[src/rtl/event_fifo_pkg.sv]
// Shared definitions for the trigger event FIFO reader: word tags, word width
// and the framing state encoding.
package event_fifo_pkg;

    localparam int unsigned EVT_WORD_W = 18;

    localparam logic [1:0] TAG_DATA    = 2'b00;
    localparam logic [1:0] TAG_HEADER  = 2'b01;
    localparam logic [1:0] TAG_TRAILER = 2'b10;
    localparam logic [1:0] TAG_RSVD    = 2'b11;

    typedef enum logic {
        ST_IDLE     = 1'b0,
        ST_IN_EVENT = 1'b1
    } evt_state_t;

endpackage

[src/rtl/event_skid_buffer.sv]
// Small circular buffer that absorbs FIFO read latency; the head entry is
// visible combinationally so a captured word can be presented next cycle.
module event_skid_buffer
    import event_fifo_pkg::*;
#(
    parameter  int unsigned DEPTH = 4,
    parameter  int unsigned WIDTH = EVT_WORD_W,
    localparam int unsigned PTR_W = $clog2(DEPTH),
    localparam int unsigned CNT_W = PTR_W + 1
) (
    input  logic             i_clk,
    input  logic             i_rst,
    input  logic             i_push,
    input  logic [WIDTH-1:0] i_push_data,
    input  logic             i_pop,
    output logic [WIDTH-1:0] o_head,
    output logic [CNT_W-1:0] o_count
);

    logic [WIDTH-1:0] r_mem [DEPTH];
    logic [PTR_W-1:0] r_wr_ptr;
    logic [PTR_W-1:0] r_rd_ptr;
    logic [CNT_W-1:0] r_count;

    // Storage carries no reset; only pointers and occupancy define validity.
    always_ff @(posedge i_clk) begin
        if (i_push) begin
            r_mem[r_wr_ptr] <= i_push_data;
        end
    end

    always_ff @(posedge i_clk or posedge i_rst) begin
        if (i_rst) begin
            r_wr_ptr <= '0;
            r_rd_ptr <= '0;
            r_count  <= '0;
        end else begin
            if (i_push) begin
                r_wr_ptr <= r_wr_ptr + 1'b1;
            end
            if (i_pop) begin
                r_rd_ptr <= r_rd_ptr + 1'b1;
            end
            case ({i_push, i_pop})
                2'b10:   r_count <= r_count + 1'b1;
                2'b01:   r_count <= r_count - 1'b1;
                default: r_count <= r_count;
            endcase
        end
    end

    assign o_head  = r_mem[r_rd_ptr];
    assign o_count = r_count;

endmodule

[src/rtl/event_fifo_reader.sv]
// Drains the trigger event FIFO, checks header/data/trailer framing and presents
// a valid/ready payload stream with start/end markers, an event count and an error flag.
module event_fifo_reader
    import event_fifo_pkg::*;
#(
    parameter  int unsigned SKID_DEPTH = 4,
    parameter  int unsigned DATA_WIDTH = 16,
    localparam int unsigned WORD_W     = DATA_WIDTH + 2,
    localparam int unsigned CNT_W      = $clog2(SKID_DEPTH) + 1
) (
    input  logic                  i_clock,
    input  logic                  i_reset,
    input  logic                  i_enable,
    input  logic                  i_fifo_empty,
    input  logic [WORD_W-1:0]     i_fifo_q,
    output logic                  o_fifo_re,
    output logic [DATA_WIDTH-1:0] o_out_data,
    output logic                  o_out_valid,
    input  logic                  i_out_ready,
    output logic                  o_out_start,
    output logic                  o_out_end,
    output logic [15:0]           o_event_count,
    output logic                  o_frame_error,
    input  logic                  i_error_clear,
    output logic                  o_busy
);

    localparam logic [CNT_W:0] DEPTH_LIM = SKID_DEPTH[CNT_W:0];

    evt_state_t        r_state;
    logic              r_inflight;
    logic [15:0]       r_event_count;
    logic              r_frame_error;

    logic [WORD_W-1:0] w_head;
    logic [CNT_W-1:0]  w_count;
    logic [CNT_W:0]    w_credit_used;
    logic [1:0]        w_tag;
    logic              w_head_valid;
    logic              w_is_hdr;
    logic              w_is_data;
    logic              w_is_trl;
    logic              w_forward;
    logic              w_discard;
    logic              w_accept;
    logic              w_pop;
    logic              w_err_set;

    // Credits cover both stored words and the word still on its way back from the FIFO.
    assign w_credit_used = {1'b0, w_count} + {{CNT_W{1'b0}}, r_inflight};
    assign o_fifo_re     = ~i_reset & i_enable & ~i_fifo_empty & (w_credit_used < DEPTH_LIM);

    event_skid_buffer #(
        .DEPTH (SKID_DEPTH),
        .WIDTH (WORD_W)
    ) u_skid (
        .i_clk       (i_clock),
        .i_rst       (i_reset),
        .i_push      (r_inflight),
        .i_push_data (i_fifo_q),
        .i_pop       (w_pop),
        .o_head      (w_head),
        .o_count     (w_count)
    );

    assign w_tag        = w_head[WORD_W-1 -: 2];
    assign w_head_valid = (w_count != '0);
    assign w_is_hdr     = (w_tag == TAG_HEADER);
    assign w_is_data    = (w_tag == TAG_DATA);
    assign w_is_trl     = (w_tag == TAG_TRAILER);

    // Anything not forwardable in the current state is dropped in a single cycle.
    assign w_forward = w_head_valid &
                       (w_is_hdr | ((w_is_data | w_is_trl) & (r_state == ST_IN_EVENT)));
    assign w_discard = w_head_valid & ~w_forward;
    assign w_accept  = w_forward & i_out_ready;
    assign w_pop     = w_accept | w_discard;
    assign w_err_set = w_discard | (w_accept & w_is_hdr & (r_state == ST_IN_EVENT));

    always_ff @(posedge i_clock or posedge i_reset) begin
        if (i_reset) begin
            r_state       <= ST_IDLE;
            r_inflight    <= 1'b0;
            r_event_count <= '0;
            r_frame_error <= 1'b0;
        end else begin
            r_inflight <= o_fifo_re;
            if (w_accept && w_is_hdr) begin
                r_state <= ST_IN_EVENT;
            end else if (w_accept && w_is_trl) begin
                r_state       <= ST_IDLE;
                r_event_count <= r_event_count + 16'd1;
            end
            if (w_err_set) begin
                r_frame_error <= 1'b1;
            end else if (i_error_clear) begin
                r_frame_error <= 1'b0;
            end
        end
    end

    assign o_out_valid   = w_forward;
    assign o_out_data    = w_forward ? w_head[DATA_WIDTH-1:0] : '0;
    assign o_out_start   = w_forward & w_is_hdr;
    assign o_out_end     = w_forward & w_is_trl;
    assign o_event_count = r_event_count;
    assign o_frame_error = r_frame_error;
    assign o_busy        = (r_state == ST_IN_EVENT) | r_inflight | w_head_valid;

endmodule

[config.mk]
export PLATFORM = asap7
export DESIGN_NAME = event_fifo_reader
export DESIGN_NICKNAME = d
export VERILOG_FILES = /design/src/rtl/event_fifo_pkg.sv /design/src/rtl/event_skid_buffer.sv /design/src/rtl/event_fifo_reader.sv
export SDC_FILE = /design/constraint.sdc
export NUM_CORES = 1
export LEC_CHECK = 0
export BUFFER_PORTS_ARGS = -buffer_cell BUFx2_ASAP7_75t_R
export CAP_MARGIN = 25
export CELL_PAD_IN_SITES_DETAIL_PLACEMENT = 0
export CELL_PAD_IN_SITES_GLOBAL_PLACEMENT = 1
export CORE_MARGIN = 2
export CORE_UTILIZATION = 45
export CORNER = BC
export CTS_BUF_LIST = BUFx16f_ASAP7_75t_R
export DETAILED_ROUTE_END_ITERATION = 16
export GPL_ROUTABILITY_DRIVEN = 0
export PLACE_DENSITY_LB_ADDON = 0.1
export SLEW_MARGIN = 20
export SYNTH_ARGS = -nofsm -noshare
export SYNTH_HDL_FRONTEND = slang
export SYNTH_SLANG_ARGS = --single-unit
export TNS_END_PERCENT = 100
[constraint.sdc]
# times in ps, capacitances in fF
create_clock -name i_clock -period 235 [get_ports i_clock]
set_input_delay 23.5 -clock i_clock [delete_from_list [all_inputs] [get_ports i_clock]]
set_output_delay 23.5 -clock i_clock [all_outputs]
set_load 2 [all_outputs]
## Word-level counts from Yosys, hierarchy flattened

Memory sizes are Yosys's and may differ from the RTL's.
Cells that the tools add are included.

| cells by class | value |
|---|---|
| $add $sub $neg | 6 |
| equality and inequality tests | 4 |
| $lt $le $gt $ge | 1 |
| reduce and logical (&&, ||, !) cells | 8 |
| $mul | 0 |
| mux-type cells | 8 |
| shift-type cells | 0 |
| div/mod/pow operators | 0 |
| bitwise operators | 21 |

Operators with widths:

| cell | count |
|---|---|
| adder 16 x 1 -> 16 bit, second input constant | 1 |
| 2-to-1 mux 16 bit | 1 |
| AND 1 bit | 11 |
| 2-to-1 mux 1 bit | 6 |
| OR 1 bit | 6 |
| one-hot mux 3 bit (2 select lines) | 1 |
| nonzero test 2 bit | 3 |
| adder 2 x 1 -> 2 bit, second input constant | 2 |
| adder 3 x 1 -> 4 bit | 1 |
| equality test 2 x 1 -> 1 bit, second input constant | 2 |
| equality test 2 bit, second input constant | 2 |
| < comparator 4 x 3 -> 1 bit, second input constant | 1 |
| inverter 1 bit | 4 |
| adder 3 x 1 -> 3 bit, second input constant | 1 |
| nonzero test 3 bit | 1 |
| subtractor 3 x 1 -> 3 bit, second input constant | 1 |
| logical AND 1 bit | 2 |
| zero test 2 bit | 1 |
| AND reduction 2 bit | 1 |

| word-level totals | value |
|---|---|
| flip-flop bits (word level) | 26 |
| RAM bits | 72 |
| memories kept | 1 |
| memory bits (read-only) | 0 |
| latch bits | 0 |

Memory list:

| name | words | bits a word | read ports | clocked after memory_dff | wr ports | line | RTL |
|---|---|---|---|---|---|---|---|
| u_skid.r_mem | 4 | 18 | 1 | 0 | 1 | event_skid_buffer.sv:20 | `logic [WIDTH-1:0] r_mem [DEPTH];` |

## Depth between registers and ports, before layout

Gate-level depths: netlist of the first run.
An unclocked memory read counts as a cell.

| logic depth | value |
|---|---|
| depth after elaboration | 11 |
| depth in mapped cells | 8 |
| depth with buffers taken out | 6 |

## Modules after synthesis

From an unflattened synthesis of the first run, not the netlist that was laid out.

| unflattened totals | value |
|---|---|
| cells, all modules | 508 |
| area, all modules | 69.926 µm² |

Modules (own cells, without submodules):

| module | area each (µm²) | sequential area each (µm²) | cells an instance | times used |
|---|---|---|---|---|
| event_skid_buffer | 53.173 | 23.649 | 389 | 1 |
| event_fifo_reader | 16.752 | 7.203 | 119 | 1 |

## Worst setup path before layout of the first run

OpenSTA, ideal clock, no wires.

| path | value |
|---|---|
| path type | reg2reg |
| start | register u_skid.r_count[1] (netlist: u_skid.o_count[1]) |
| end | register r_event_count[14] (netlist: o_event_count[14]) |
| data arrival time | 210.5 ps |
| clock period less this slack | 225.8 ps |
| setup time | 15.3 ps |
| cell stages (with the launch flop) | 8 |
| setup slack | 9.2 ps |
| cell sequence | DFFASRHQNx1 -> NAND3x2 -> NAND2x1 -> OR4x1 -> OR3x1 -> BUFx6f -> OR5x1 -> XNOR2x1 |

| on the way | value |
|---|---|
| longest elaborated chain between the ends | 6 |

RTL lines:

| element | line | RTL |
|---|---|---|
| start: declaration | event_skid_buffer.sv:23 | `logic [CNT_W-1:0] r_count;` |
| start signal: assignment | event_skid_buffer.sv:45 | `2'b10: r_count <= r_count + 1'b1;` |
| start signal: assignment | event_skid_buffer.sv:46 | `2'b01: r_count <= r_count - 1'b1;` |
| start signal: assignment | event_skid_buffer.sv:47 | `default: r_count <= r_count;` |
| nonzero test 3 bit (*) | event_fifo_reader.sv:67 | `assign w_head_valid = (w_count != '0);` |
| AND 1 bit (*) | event_fifo_reader.sv:73 | `assign w_forward = w_head_valid &` |
| AND 1 bit (*) | event_fifo_reader.sv:76 | `assign w_accept = w_forward & i_out_ready;` |
| logical AND 1 bit | event_fifo_reader.sv:88 | `if (w_accept && w_is_hdr) begin` |
| inverter 1 bit (no source line) | -- |  |
| AND reduction 2 bit (no source line) (*) | -- |  |
| end signal: assignment | event_fifo_reader.sv:92 | `r_event_count <= r_event_count + 16'd1;` |
| end: declaration | event_fifo_reader.sv:32 | `logic [15:0] r_event_count;` |

Every way passes the cells marked *; elsewhere a longest branch is shown, timed or not.
A chain may end at the register's enable or synchronous reset.

## Worst setup path in the final report of the first run

| path | value |
|---|---|
| start | register u_skid.r_rd_ptr[0] |
| end | output o_out_data[3] |

| on the way | value |
|---|---|
| longest elaborated chain between the ends | 7 |

RTL lines:

| element | line | RTL |
|---|---|---|
| start: declaration | event_skid_buffer.sv:22 | `logic [PTR_W-1:0] r_rd_ptr;` |
| start signal: assignment | event_skid_buffer.sv:42 | `r_rd_ptr <= r_rd_ptr + 1'b1;` |
| memory (4 x 18 bit) (*) | -- |  |
| equality test 2 bit / zero test 2 bit (equally long branches) | event_fifo_reader.sv:70, event_fifo_reader.sv:69 |  |
| OR 1 bit | event_fifo_reader.sv:74 | `(w_is_hdr \| ((w_is_data \| w_is_trl) & (r_state == ST_IN_EVENT)));` |
| AND 1 bit | event_fifo_reader.sv:74 |  |
| OR 1 bit | event_fifo_reader.sv:74 |  |
| AND 1 bit | event_fifo_reader.sv:73 |  |
| 2-to-1 mux 16 bit (*) | event_fifo_reader.sv:103 | `assign o_out_data = w_forward ? w_head[DATA_WIDTH-1:0] : '0;` |
| end: declaration | event_fifo_reader.sv:17 | `output logic [DATA_WIDTH-1:0] o_out_data,` |

Marked as above.

==> flow_summary.json, run 1 <==
{
  "wirelength_um": 1290,
  "critPathRequiredTime_ps": 212,
  "avgSynthCellArea_sq_um": 0.134,
  "clockBufferDepth": 2,
  "fp.dieH_um": 16.4,
  "areaGrowthSynthToFinish_pct": 20.7,
  "grt_util_all_layers_pct": 6.05,
  "num_rows": 45,
  "r2r_slack_ps": -4,
  "ant_nets": 0,
  "fmax_mhz": 3920,
  "core_sq_um": 149,
  "status": "complete, but fails checks",
  "synth_compound_area_share_pct": 21.8,
  "fin_skew_ps": 3.39,
  "synth-xor-area-share_pct": 4.50,
  "yosys_warnings": 1,
  "grt_pass1_vias": 4257,
  "wl_m3_um": 628,
  "die_w_um": 16.4,
  "start_kind": "flip-flop",
  "yosys_most_used_dff": "DFFHQNx1",
  "p_leak_nw": 50.0,
  "yosys.area.top_type": "DFFHQNx1",
  "dp.cells": 687,
  "yosys_register_bits": 98,
  "synth_cell_type_count": 34,
  "slew_viol_final": 0,
  "grt_max_degree": 38,
  "clk_pin_slew_ps": 10,
  "start_util_pct": 46.1,
  "diodes": 0,
  "vias_per_cell": 6.28,
  "async_flop_share_pct": 26.5,
  "syn_area_sq_um": 68.7,
  "drt_iter0_markers": 116,
  "cts_tree": "built",
  "nets": 653,
  "violations": "negative setup slack",
  "dp_hpwl_um": 919,
  "dpl_worst_slack_ps": -4.29,
  "cts.sinks": 98,
  "min_period_ps": 255,
  "worstPathArrival_ps": 231,
  "setup_viol": 20,
  "cts_buffers": 9,
  "pin_count": 62,
  "synthMostInstantiatedCell": "DFFHQNx1",
  "grt_pass1_wl_um": 2100,
  "worstSetupPathType": "flip-flop to primary output",
  "power_density_nw_per_um2": 45700,
  "finalNonFillerCells": 724,
  "syn_inst": 513,
  "hold_viol_final": 0,
  "synth_common_cells": "72 x DFFHQNx1, 63 x INVx1, 58 x AO21x1",
  "tightest_slew_ps": 93.6,
  "m4WireLength_um": 83,
  "insertion_delay_ps": 38,
  "die_area_sq_um": 267,
  "maxUsedRoutingLayer": "M5",
  "synthAdderAreaFrac_pct": 0,
  "hold_path.class": "input pin to flip-flop",
  "dr.pass1.iters": 3,
  "rsz0062_at_grt": "true",
  "ys_top_cells_by_area": "DFFHQNx1 31%, DFFASRHQNx1 14%, AO21x1 7.4%",
  "clockRootBuffer": "BUFx16f",
  "seq_area_frac_synth_pct": 44.9,
  "worst_slack_ps": -19.9,
  "crit_fanout": 8,
  "synth-simple-area-share_pct": 20.8,
  "period_share_pct": 108,
  "drc": 0,
  "htree_num_levels": 3,
  "worst_setup_path_end_kind": "primary output",
  "wire_per_inst_um": 1.79,
  "synth_comb_area_leader": "compound AO/OA/AOI/OAI gates",
  "portBuffers": 61,
  "max-cap-violations": 0,
  "ir_drop_uv": 10400,
  "synth_top_area_share_pct": 30.6,
  "dr_total_vias": 4545,
  "drive_gt1_share_pct": 36.4,
  "wl_m2_um": 533,
  "slew_headroom_pct": 70.7,
  "grt.overflow.total": 0
}
==> placed cells by master (no fill, tap or decap), types with 5 or more instances in the layout <==
cell type    count
NOR2x1          57
OR3x1           10
XNOR2x2         14
TIEHIx1         26
BUFx3           50
AO21x1          58
AND3x1           7
AND2x2           9
OR4x1            9
OA211x2         34
OA21x2          35
BUFx6f           7
INVx1           65
BUFx2           55
BUFx16f         10
OAI21x1          5
DFFASRHQNx1     26
NAND2x1         53
DFFHQNx1        72
==> final cells by class <==
type	instances	area, sq um
repair buffers	112	9.40
clock inverters	6	0.321
tie cells	26	1.14
well taps	90	2.62
inverters	64	2.84
clock buffers	10	3.21
multi-input cells	318	32.5
flip-flops and latches	98	30.9
fillers	820	66.0
==> sequential cells by signal, summed over array words and instances, names as in the netlist <==
name,flops
r_inflight,1
u_skid.r_wr_ptr,2
o_frame_error,1
o_event_count,16
u_skid.r_rd_ptr,2
u_skid.o_count,3
r_state,1
u_skid.r_mem,72
==> critical path, stage by stage, from the launching register on <==
cell and delay, ps:
DFFASRHQNx1 47, BUFx6f 19, AND2x4 15, AOI211x1 9, OR3x2 29, AOI21x1 19, BUFx3 22, OA21x2 17
BUFx3 13
==> per-stage QoR <==
step / instance area [sq um] / hold WS [ps] / power (W) / TNS, ps / util [%]
2_1_floorplan: 69.8 / 27.1 / 0.00268 / 0 / -
3_3_place_gp: 77.2 / 40.0 / 0.00303 / -2.47 / 51.8
3_5_place_dp: 77.2 / 40.3 / 0.00304 / -4.29 / 51.8
4_1_cts: 82.3 / 0.0127 / 0.00379 / -417 / 55.3
5_1_grt: 82.9 / 0.165 / 0.00392 / -491 / 55.7
6_report: 82.9 / 1.58 / 0.00378 / -336 / 55.7
==> report_power, final <==
| group | switching [W] | internal, W | total, W |
|---|---|---|---|
| logic | 0.000766 | 0.00105 | 0.00182 |
| registers | 0.000234 | 0.00109 | 0.00132 |
| clock network | 0.000251 | 0.000393 | 0.000644 |
==> repair_timing <==
action,in CTS,in global routing
gates cloned,2,0
gates resized for setup,25,4
hold endpoints to repair,18,6
setup buffers,5,3
pin swaps,8,6
hold buffers,9,4
setup endpoints to repair,20,31
==> cells by family after synthesis <==
logic type,after synthesis
simple gates,156
compound gates,142
flops,98
buf+inv,97
xor+xnor,19
other cells,1
==> path summary, 6_finish.rpt <==
path	start	endpoint	depth (start not counted)
min in group asynchronous	i_reset	r_inflight	3
max in group asynchronous	i_reset	o_event_count[7]	3
min reg2reg	u_skid.r_mem[3][2]	u_skid.r_mem[3][2]	2
max reg2reg	u_skid.r_rd_ptr[0]	o_event_count[7]	8
max	u_skid.r_rd_ptr[0]	o_out_data[3]	8
min	i_fifo_q[8]	u_skid.r_mem[2][8]	2
==> per-layer routing <==
metal	track usage [%]	up-vias
M7	0	-
M6	0	0
M5	2.05	0
M4	1.78	43
M3	12.2	163
M2	13.4	2456
M1	-	1883
No activity file was read; power rests on OpenSTA's default activity.
==> run 2, diff against run 1 <==
==> constraint.sdc (replaced) <==
# times in ps, capacitances in fF
create_clock -name i_clock -period 310 [get_ports i_clock]
set_input_delay 31 -clock i_clock [delete_from_list [all_inputs] [get_ports i_clock]]
set_output_delay 31 -clock i_clock [all_outputs]
set_load 2 [all_outputs]
==> flow_summary.json, run 2 (synthesis gave the netlist of run 1 again) <==
{
  "wirelength_um": 1270,
  "start_kind": "flip-flop",
  "hold_path.class": "input pin to flip-flop",
  "cts.sinks": 98,
  "drive_gt1_share_pct": 32.3,
  "num_rows": 45,
  "period_share_pct": 96.4,
  "cts_tree": "built",
  "holdBufCountCts": 0,
  "power_density_nw_per_um2": 34100,
  "place_area_sq_um": 75.5,
  "cts_buffers": 9,
  "hold_viol_final": 0,
  "status": "completed",
  "fin_skew_ps": 2.93,
  "max-cap-violations": 0,
  "grt_util_all_layers_pct": 5.88,
  "worst_setup_path_end_kind": "primary output",
  "nets": 615,
  "clockRootBuffer": "BUFx16f",
  "dr_total_vias": 4408,
  "mostFrequentLayoutCells": "72 x DFFHQNx1, 65 x INVx1, 61 x BUFx2",
  "p_leak_nw": 46.3,
  "critPathRequiredTime_ps": 279,
  "tns_ps": 0,
  "drt_iter0_markers": 119,
  "worstPathArrival_ps": 268,
  "fmax_mhz": 3350,
  "drc": 0,
  "r2r_start": "u_skid.r_rd_ptr[0]",
  "grt_pass1_vias": 4110,
  "clockBufferDepth": 2,
  "crit_path_start": "u_skid.r_rd_ptr[0]",
  "ant_nets": 0,
  "fp.dieH_um": 16.4,
  "insertion_delay_ps": 38,
  "fin_area_sq_um": 78.9,
  "vias_per_cell": 6.44,
  "die_w_um": 16.4,
  "core_sq_um": 149,
  "ir_drop_uv": 8240,
  "wire_per_inst_um": 1.85,
  "crit_fanout": 55,
  "start_util_pct": 46.1,
  "slew_headroom_pct": 53.7,
  "final_common_cell": "DFFHQNx1",
  "clk_pin_slew_ps": 9,
  "grt_max_degree": 56,
  "slew_viol_final": 0,
  "pin_count": 62,
  "htree_num_levels": 3,
  "grt.overflow.total": 0,
  "tightest_slew_ps": 148,
  "min_period_ps": 299,
  "rsz0062_at_grt": "false",
  "r2r_slack_ps": 42,
  "diodes": 0,
  "dp_hpwl_um": 883,
  "worstSetupPathType": "flip-flop to primary output",
  "grt_pass1_wl_um": 2040,
  "min_from": "i_enable",
  "dr.pass1.iters": 4,
  "setup_viol": 0,
  "regMostFlops": "u_skid.r_mem",
  "areaGrowthSynthToFinish_pct": 14.9,
  "portBuffers": 61,
  "die_area_sq_um": 267,
  "utilization_pct": 53.0,
  "largest_reg_flops": 72
}
## run 2: cell count changes in the layout (fill, tap and decap cells not counted)
| cell | previous run | this run |
|---|---|---|
| OR3x2 | 2 | 1 |
| BUFx3 | 50 | 11 |
| BUFx6f | 7 | 3 |
| BUFx2 | 55 | 61 |
| INVx2 | 3 | 2 |
| BUFx16f | 10 | 9 |
| INVx3 | 2 | 3 |
## run 2: stage by stage
stage,cells,hold WS (ps),setup WS (ps),power [W]
3_3_place_gp,668,44.7,32.9,0.00222
3_5_place_dp,668,44.8,28.8,0.00223
4_1_cts,685,6.38,12.0,0.00271
2_1_floorplan,538,34.6,79.1,0.00203
5_1_grt,685,6.30,3.95,0.00279
6_report,685,7.94,11.1,0.00269
## run 2: routing by layer
metal  global-route usage, %  vias up  routed length, um
M2                      13.4     2388                537
M5                      2.11        0                 49
M7                         0        -                  0
M1                         -     1804                  -
M6                         0        0                  0
M3                      11.4      169                597
M4                      1.78       47                 81
## run 2: worst max-delay path, stage by stage, from the launching register on
cell         delay (ps)
DFFASRHQNx1          68
BUFx3                52
NAND2x1              27
OA211x2              23
OA21x2               17
BUFx2                14
## run 2: layout make-up
type / count / area (sq um)
repair buffers: 75 / 5.85
fillers: 811 / 70.0
clock buffers: 9 / 2.89
multi-input cells: 317 / 32.4
inverters: 64 / 2.83
clock inverters: 6 / 0.350
flip-flops and latches: 98 / 30.9
tie cells: 26 / 1.14
well taps: 90 / 2.62
## run 2: timing repair
action,4_1_cts,5_1_grt
resized for setup,0,0
endpoints found under the setup margin,17,0
setup buffers,2,0
## run 2: power by group
| group | total, W | switching [W] | leakage [nW] | internal [W] |
|---|---|---|---|---|
| sequential | 0.00102 | 0.000195 | 14.4 | 0.000825 |
| combinational | 0.00121 | 0.000527 | 28.8 | 0.000684 |
| clock | 0.000458 | 0.000188 | 3.13 | 0.000270 |
| total | 0.00269 | 0.000911 | 46.3 | 0.00178 |
## run 2: path summary, 6_finish.rpt
path | end | cells after the start
setup / recovery | o_out_data[0] | 5
hold / removal | r_inflight | 2
setup reg to reg | o_event_count[7] | 6
hold reg to reg | u_skid.r_mem[3][5] | 2
max in group asynchronous | u_skid.r_wr_ptr[0] | 3
min in group asynchronous | u_skid.o_count[2] | 3
==> run 3, diff against run 2 <==
--- a/config.mk
+++ b/config.mk
@@ -10,7 +10,7 @@
 export CELL_PAD_IN_SITES_DETAIL_PLACEMENT = 0
 export CELL_PAD_IN_SITES_GLOBAL_PLACEMENT = 1
 export CORE_MARGIN = 2
-export CORE_UTILIZATION = 45
+export CORE_UTILIZATION = 42
 export CORNER = BC
 export CTS_BUF_LIST = BUFx16f_ASAP7_75t_R
 export DETAILED_ROUTE_END_ITERATION = 16
==> constraint.sdc (replaced) <==
# times in ps, capacitances in fF
create_clock -name i_clock -period 270 [get_ports i_clock]
set_input_delay 27 -clock i_clock [delete_from_list [all_inputs] [get_ports i_clock]]
set_output_delay 27 -clock i_clock [all_outputs]
set_load 2 [all_outputs]
==> flow_summary.json, run 3 (synthesis gave the netlist of run 1 again) <==
{
  "status": "completed",
  "die_w_um": 16.8,
  "power_density_nw_per_um2": 39800,
  "ir_drop_uv": 7440,
  "vias_per_cell": 6.48,
  "fillers": 840,
  "max-cap-violations": 0,
  "min_period_ps": 263,
  "p_leak_nw": 48.3,
  "drc": 0,
  "r2r_start": "u_skid.r_rd_ptr[0]",
  "portBuffers": 61,
  "ant_nets": 0,
  "nets": 631,
  "clockRootBuffer": "BUFx16f",
  "crit_path_frequent_cell": "BUFx3",
  "insertion_delay_ps": 38,
  "fmax_mhz": 3810,
  "die_area_sq_um": 282,
  "hold_viol_final": 0,
  "grt_pass1_wl_um": 2140,
  "slew_viol_final": 0,
  "finalPower_w": 0.00322,
  "cts.sinks": 98,
  "dp_hpwl_um": 929,
  "fin_skew_ps": 3.79,
  "period_share_pct": 97.3,
  "htree_num_levels": 3,
  "wirelength_um": 1370,
  "regMostFlops": "u_skid.r_mem",
  "worstSetupPathType": "flip-flop to primary output",
  "place_area_sq_um": 76.0,
  "dr.pass1.iters": 3,
  "crit_path_start": "u_skid.r_rd_ptr[0]",
  "crit_path_top_delay_cell": "DFFASRHQNx1",
  "mostFrequentLayoutCells": "72 x DFFHQNx1, 66 x INVx1, 58 x AO21x1",
  "pin_count": 62,
  "dr_total_vias": 4563,
  "fin_area_sq_um": 80.9,
  "crit_family": "buffers and inverters",
  "drive_gt1_share_pct": 34.2,
  "dp.cells": 675,
  "slew_headroom_pct": 72.9,
  "tightest_slew_ps": 86.7,
  "rsz0062_at_grt": "true",
  "cts_tree": "built",
  "critPathBufInv": 4,
  "grt_pass1_vias": 4181,
  "start_util_pct": 43.6,
  "clk_pin_slew_ps": 10,
  "min_from": "i_enable",
  "grt_max_degree": 37,
  "fp.dieH_um": 16.8,
  "cts_buffers": 9,
  "crit_fanout": 9,
  "diodes": 0,
  "areaGrowthSynthToFinish_pct": 17.8,
  "largest_reg_flops": 72,
  "core_sq_um": 158,
  "clockBufferDepth": 2,
  "finalNonFillerCells": 704,
  "grt.overflow.total": 0,
  "num_rows": 46,
  "grt_util_all_layers_pct": 5.90,
  "wire_per_inst_um": 1.94,
  "final_common_cell": "DFFHQNx1",
  "start_kind": "flip-flop",
  "critPathRequiredTime_ps": 243,
  "crit_chain": "BUFx3 > INVx4 > AOI211x1 > OR3x2 > AOI21x1 > BUFx6f > OA21x2 > BUFx3",
  "worst_setup_path_end_kind": "primary output",
  "cpPeakStageDelay_ps": 48,
  "setup_viol": 0,
  "drt_iter0_markers": 73,
  "hold_path.class": "input pin to flip-flop",
  "worstPathArrival_ps": 236
}
## run 3: area by class of cell
cell class | count | area [sq um] | area share, %
tie | 26 | 1.14 | 1.41
timing repair buffer | 91 | 7.71 | 9.53
tap | 92 | 2.68 | 3.32
clock buffer | 9 | 2.89 | 3.57
inverter | 64 | 2.84 | 3.51
clock inverter | 7 | 0.394 | 0.486
sequential | 98 | 30.9 | 38.1
multi-input combinational | 317 | 32.4 | 40.1
## run 3: final timing paths
check | endpoint | slack [ps] | cells past startpoint
worst max register to register | o_event_count[7] | 14 | 8
min in group asynchronous | u_skid.o_count[1] | 14 | 3
worst max-delay path | o_out_data[9] | 7 | 8
max in group asynchronous | u_skid.r_wr_ptr[0] | 235 | 3
worst min-delay path | r_inflight | 5 | 2
worst min register to register | u_skid.r_mem[3][14] | 45 | 2
## run 3: timing repair
action                     CTS  global route
gates cloned                 1             1
setup buffers                7             4
resized for setup            4            17
setup endpoints to repair   17            17
pin swaps                    2             0
hold buffers                 0             0
## run 3: layer usage
metal,up-vias,GRT usage [%],wire [um]
M7,-,0,0
M6,0,0,0
M5,0,2.03,41
M4,42,1.94,89
M3,161,11.1,637
M2,2524,13.7,600
M1,1836,-,-
## run 3: power breakdown
group          switching, W  leakage [nW]  internal [W]
registers          0.000212          14.4      0.000947
clock network      0.000218          3.15      0.000311
logic              0.000657          30.8      0.000873
## run 3: metrics by stage
stage / setup WS, ps / util, % / hold WS (ps) / setup TNS [ps]
after floorplan: 43.1 / - / 30.6 / 0
after global placement: 12.2 / 48.2 / 43.8 / 0
after detailed placement: 8.25 / 48.2 / 44.1 / 0
after CTS: 4.16 / 50.8 / 3.44 / 0
after global routing: -1.69 / 51.3 / 3.77 / -8.31
final: 7.23 / 51.3 / 4.57 / 0
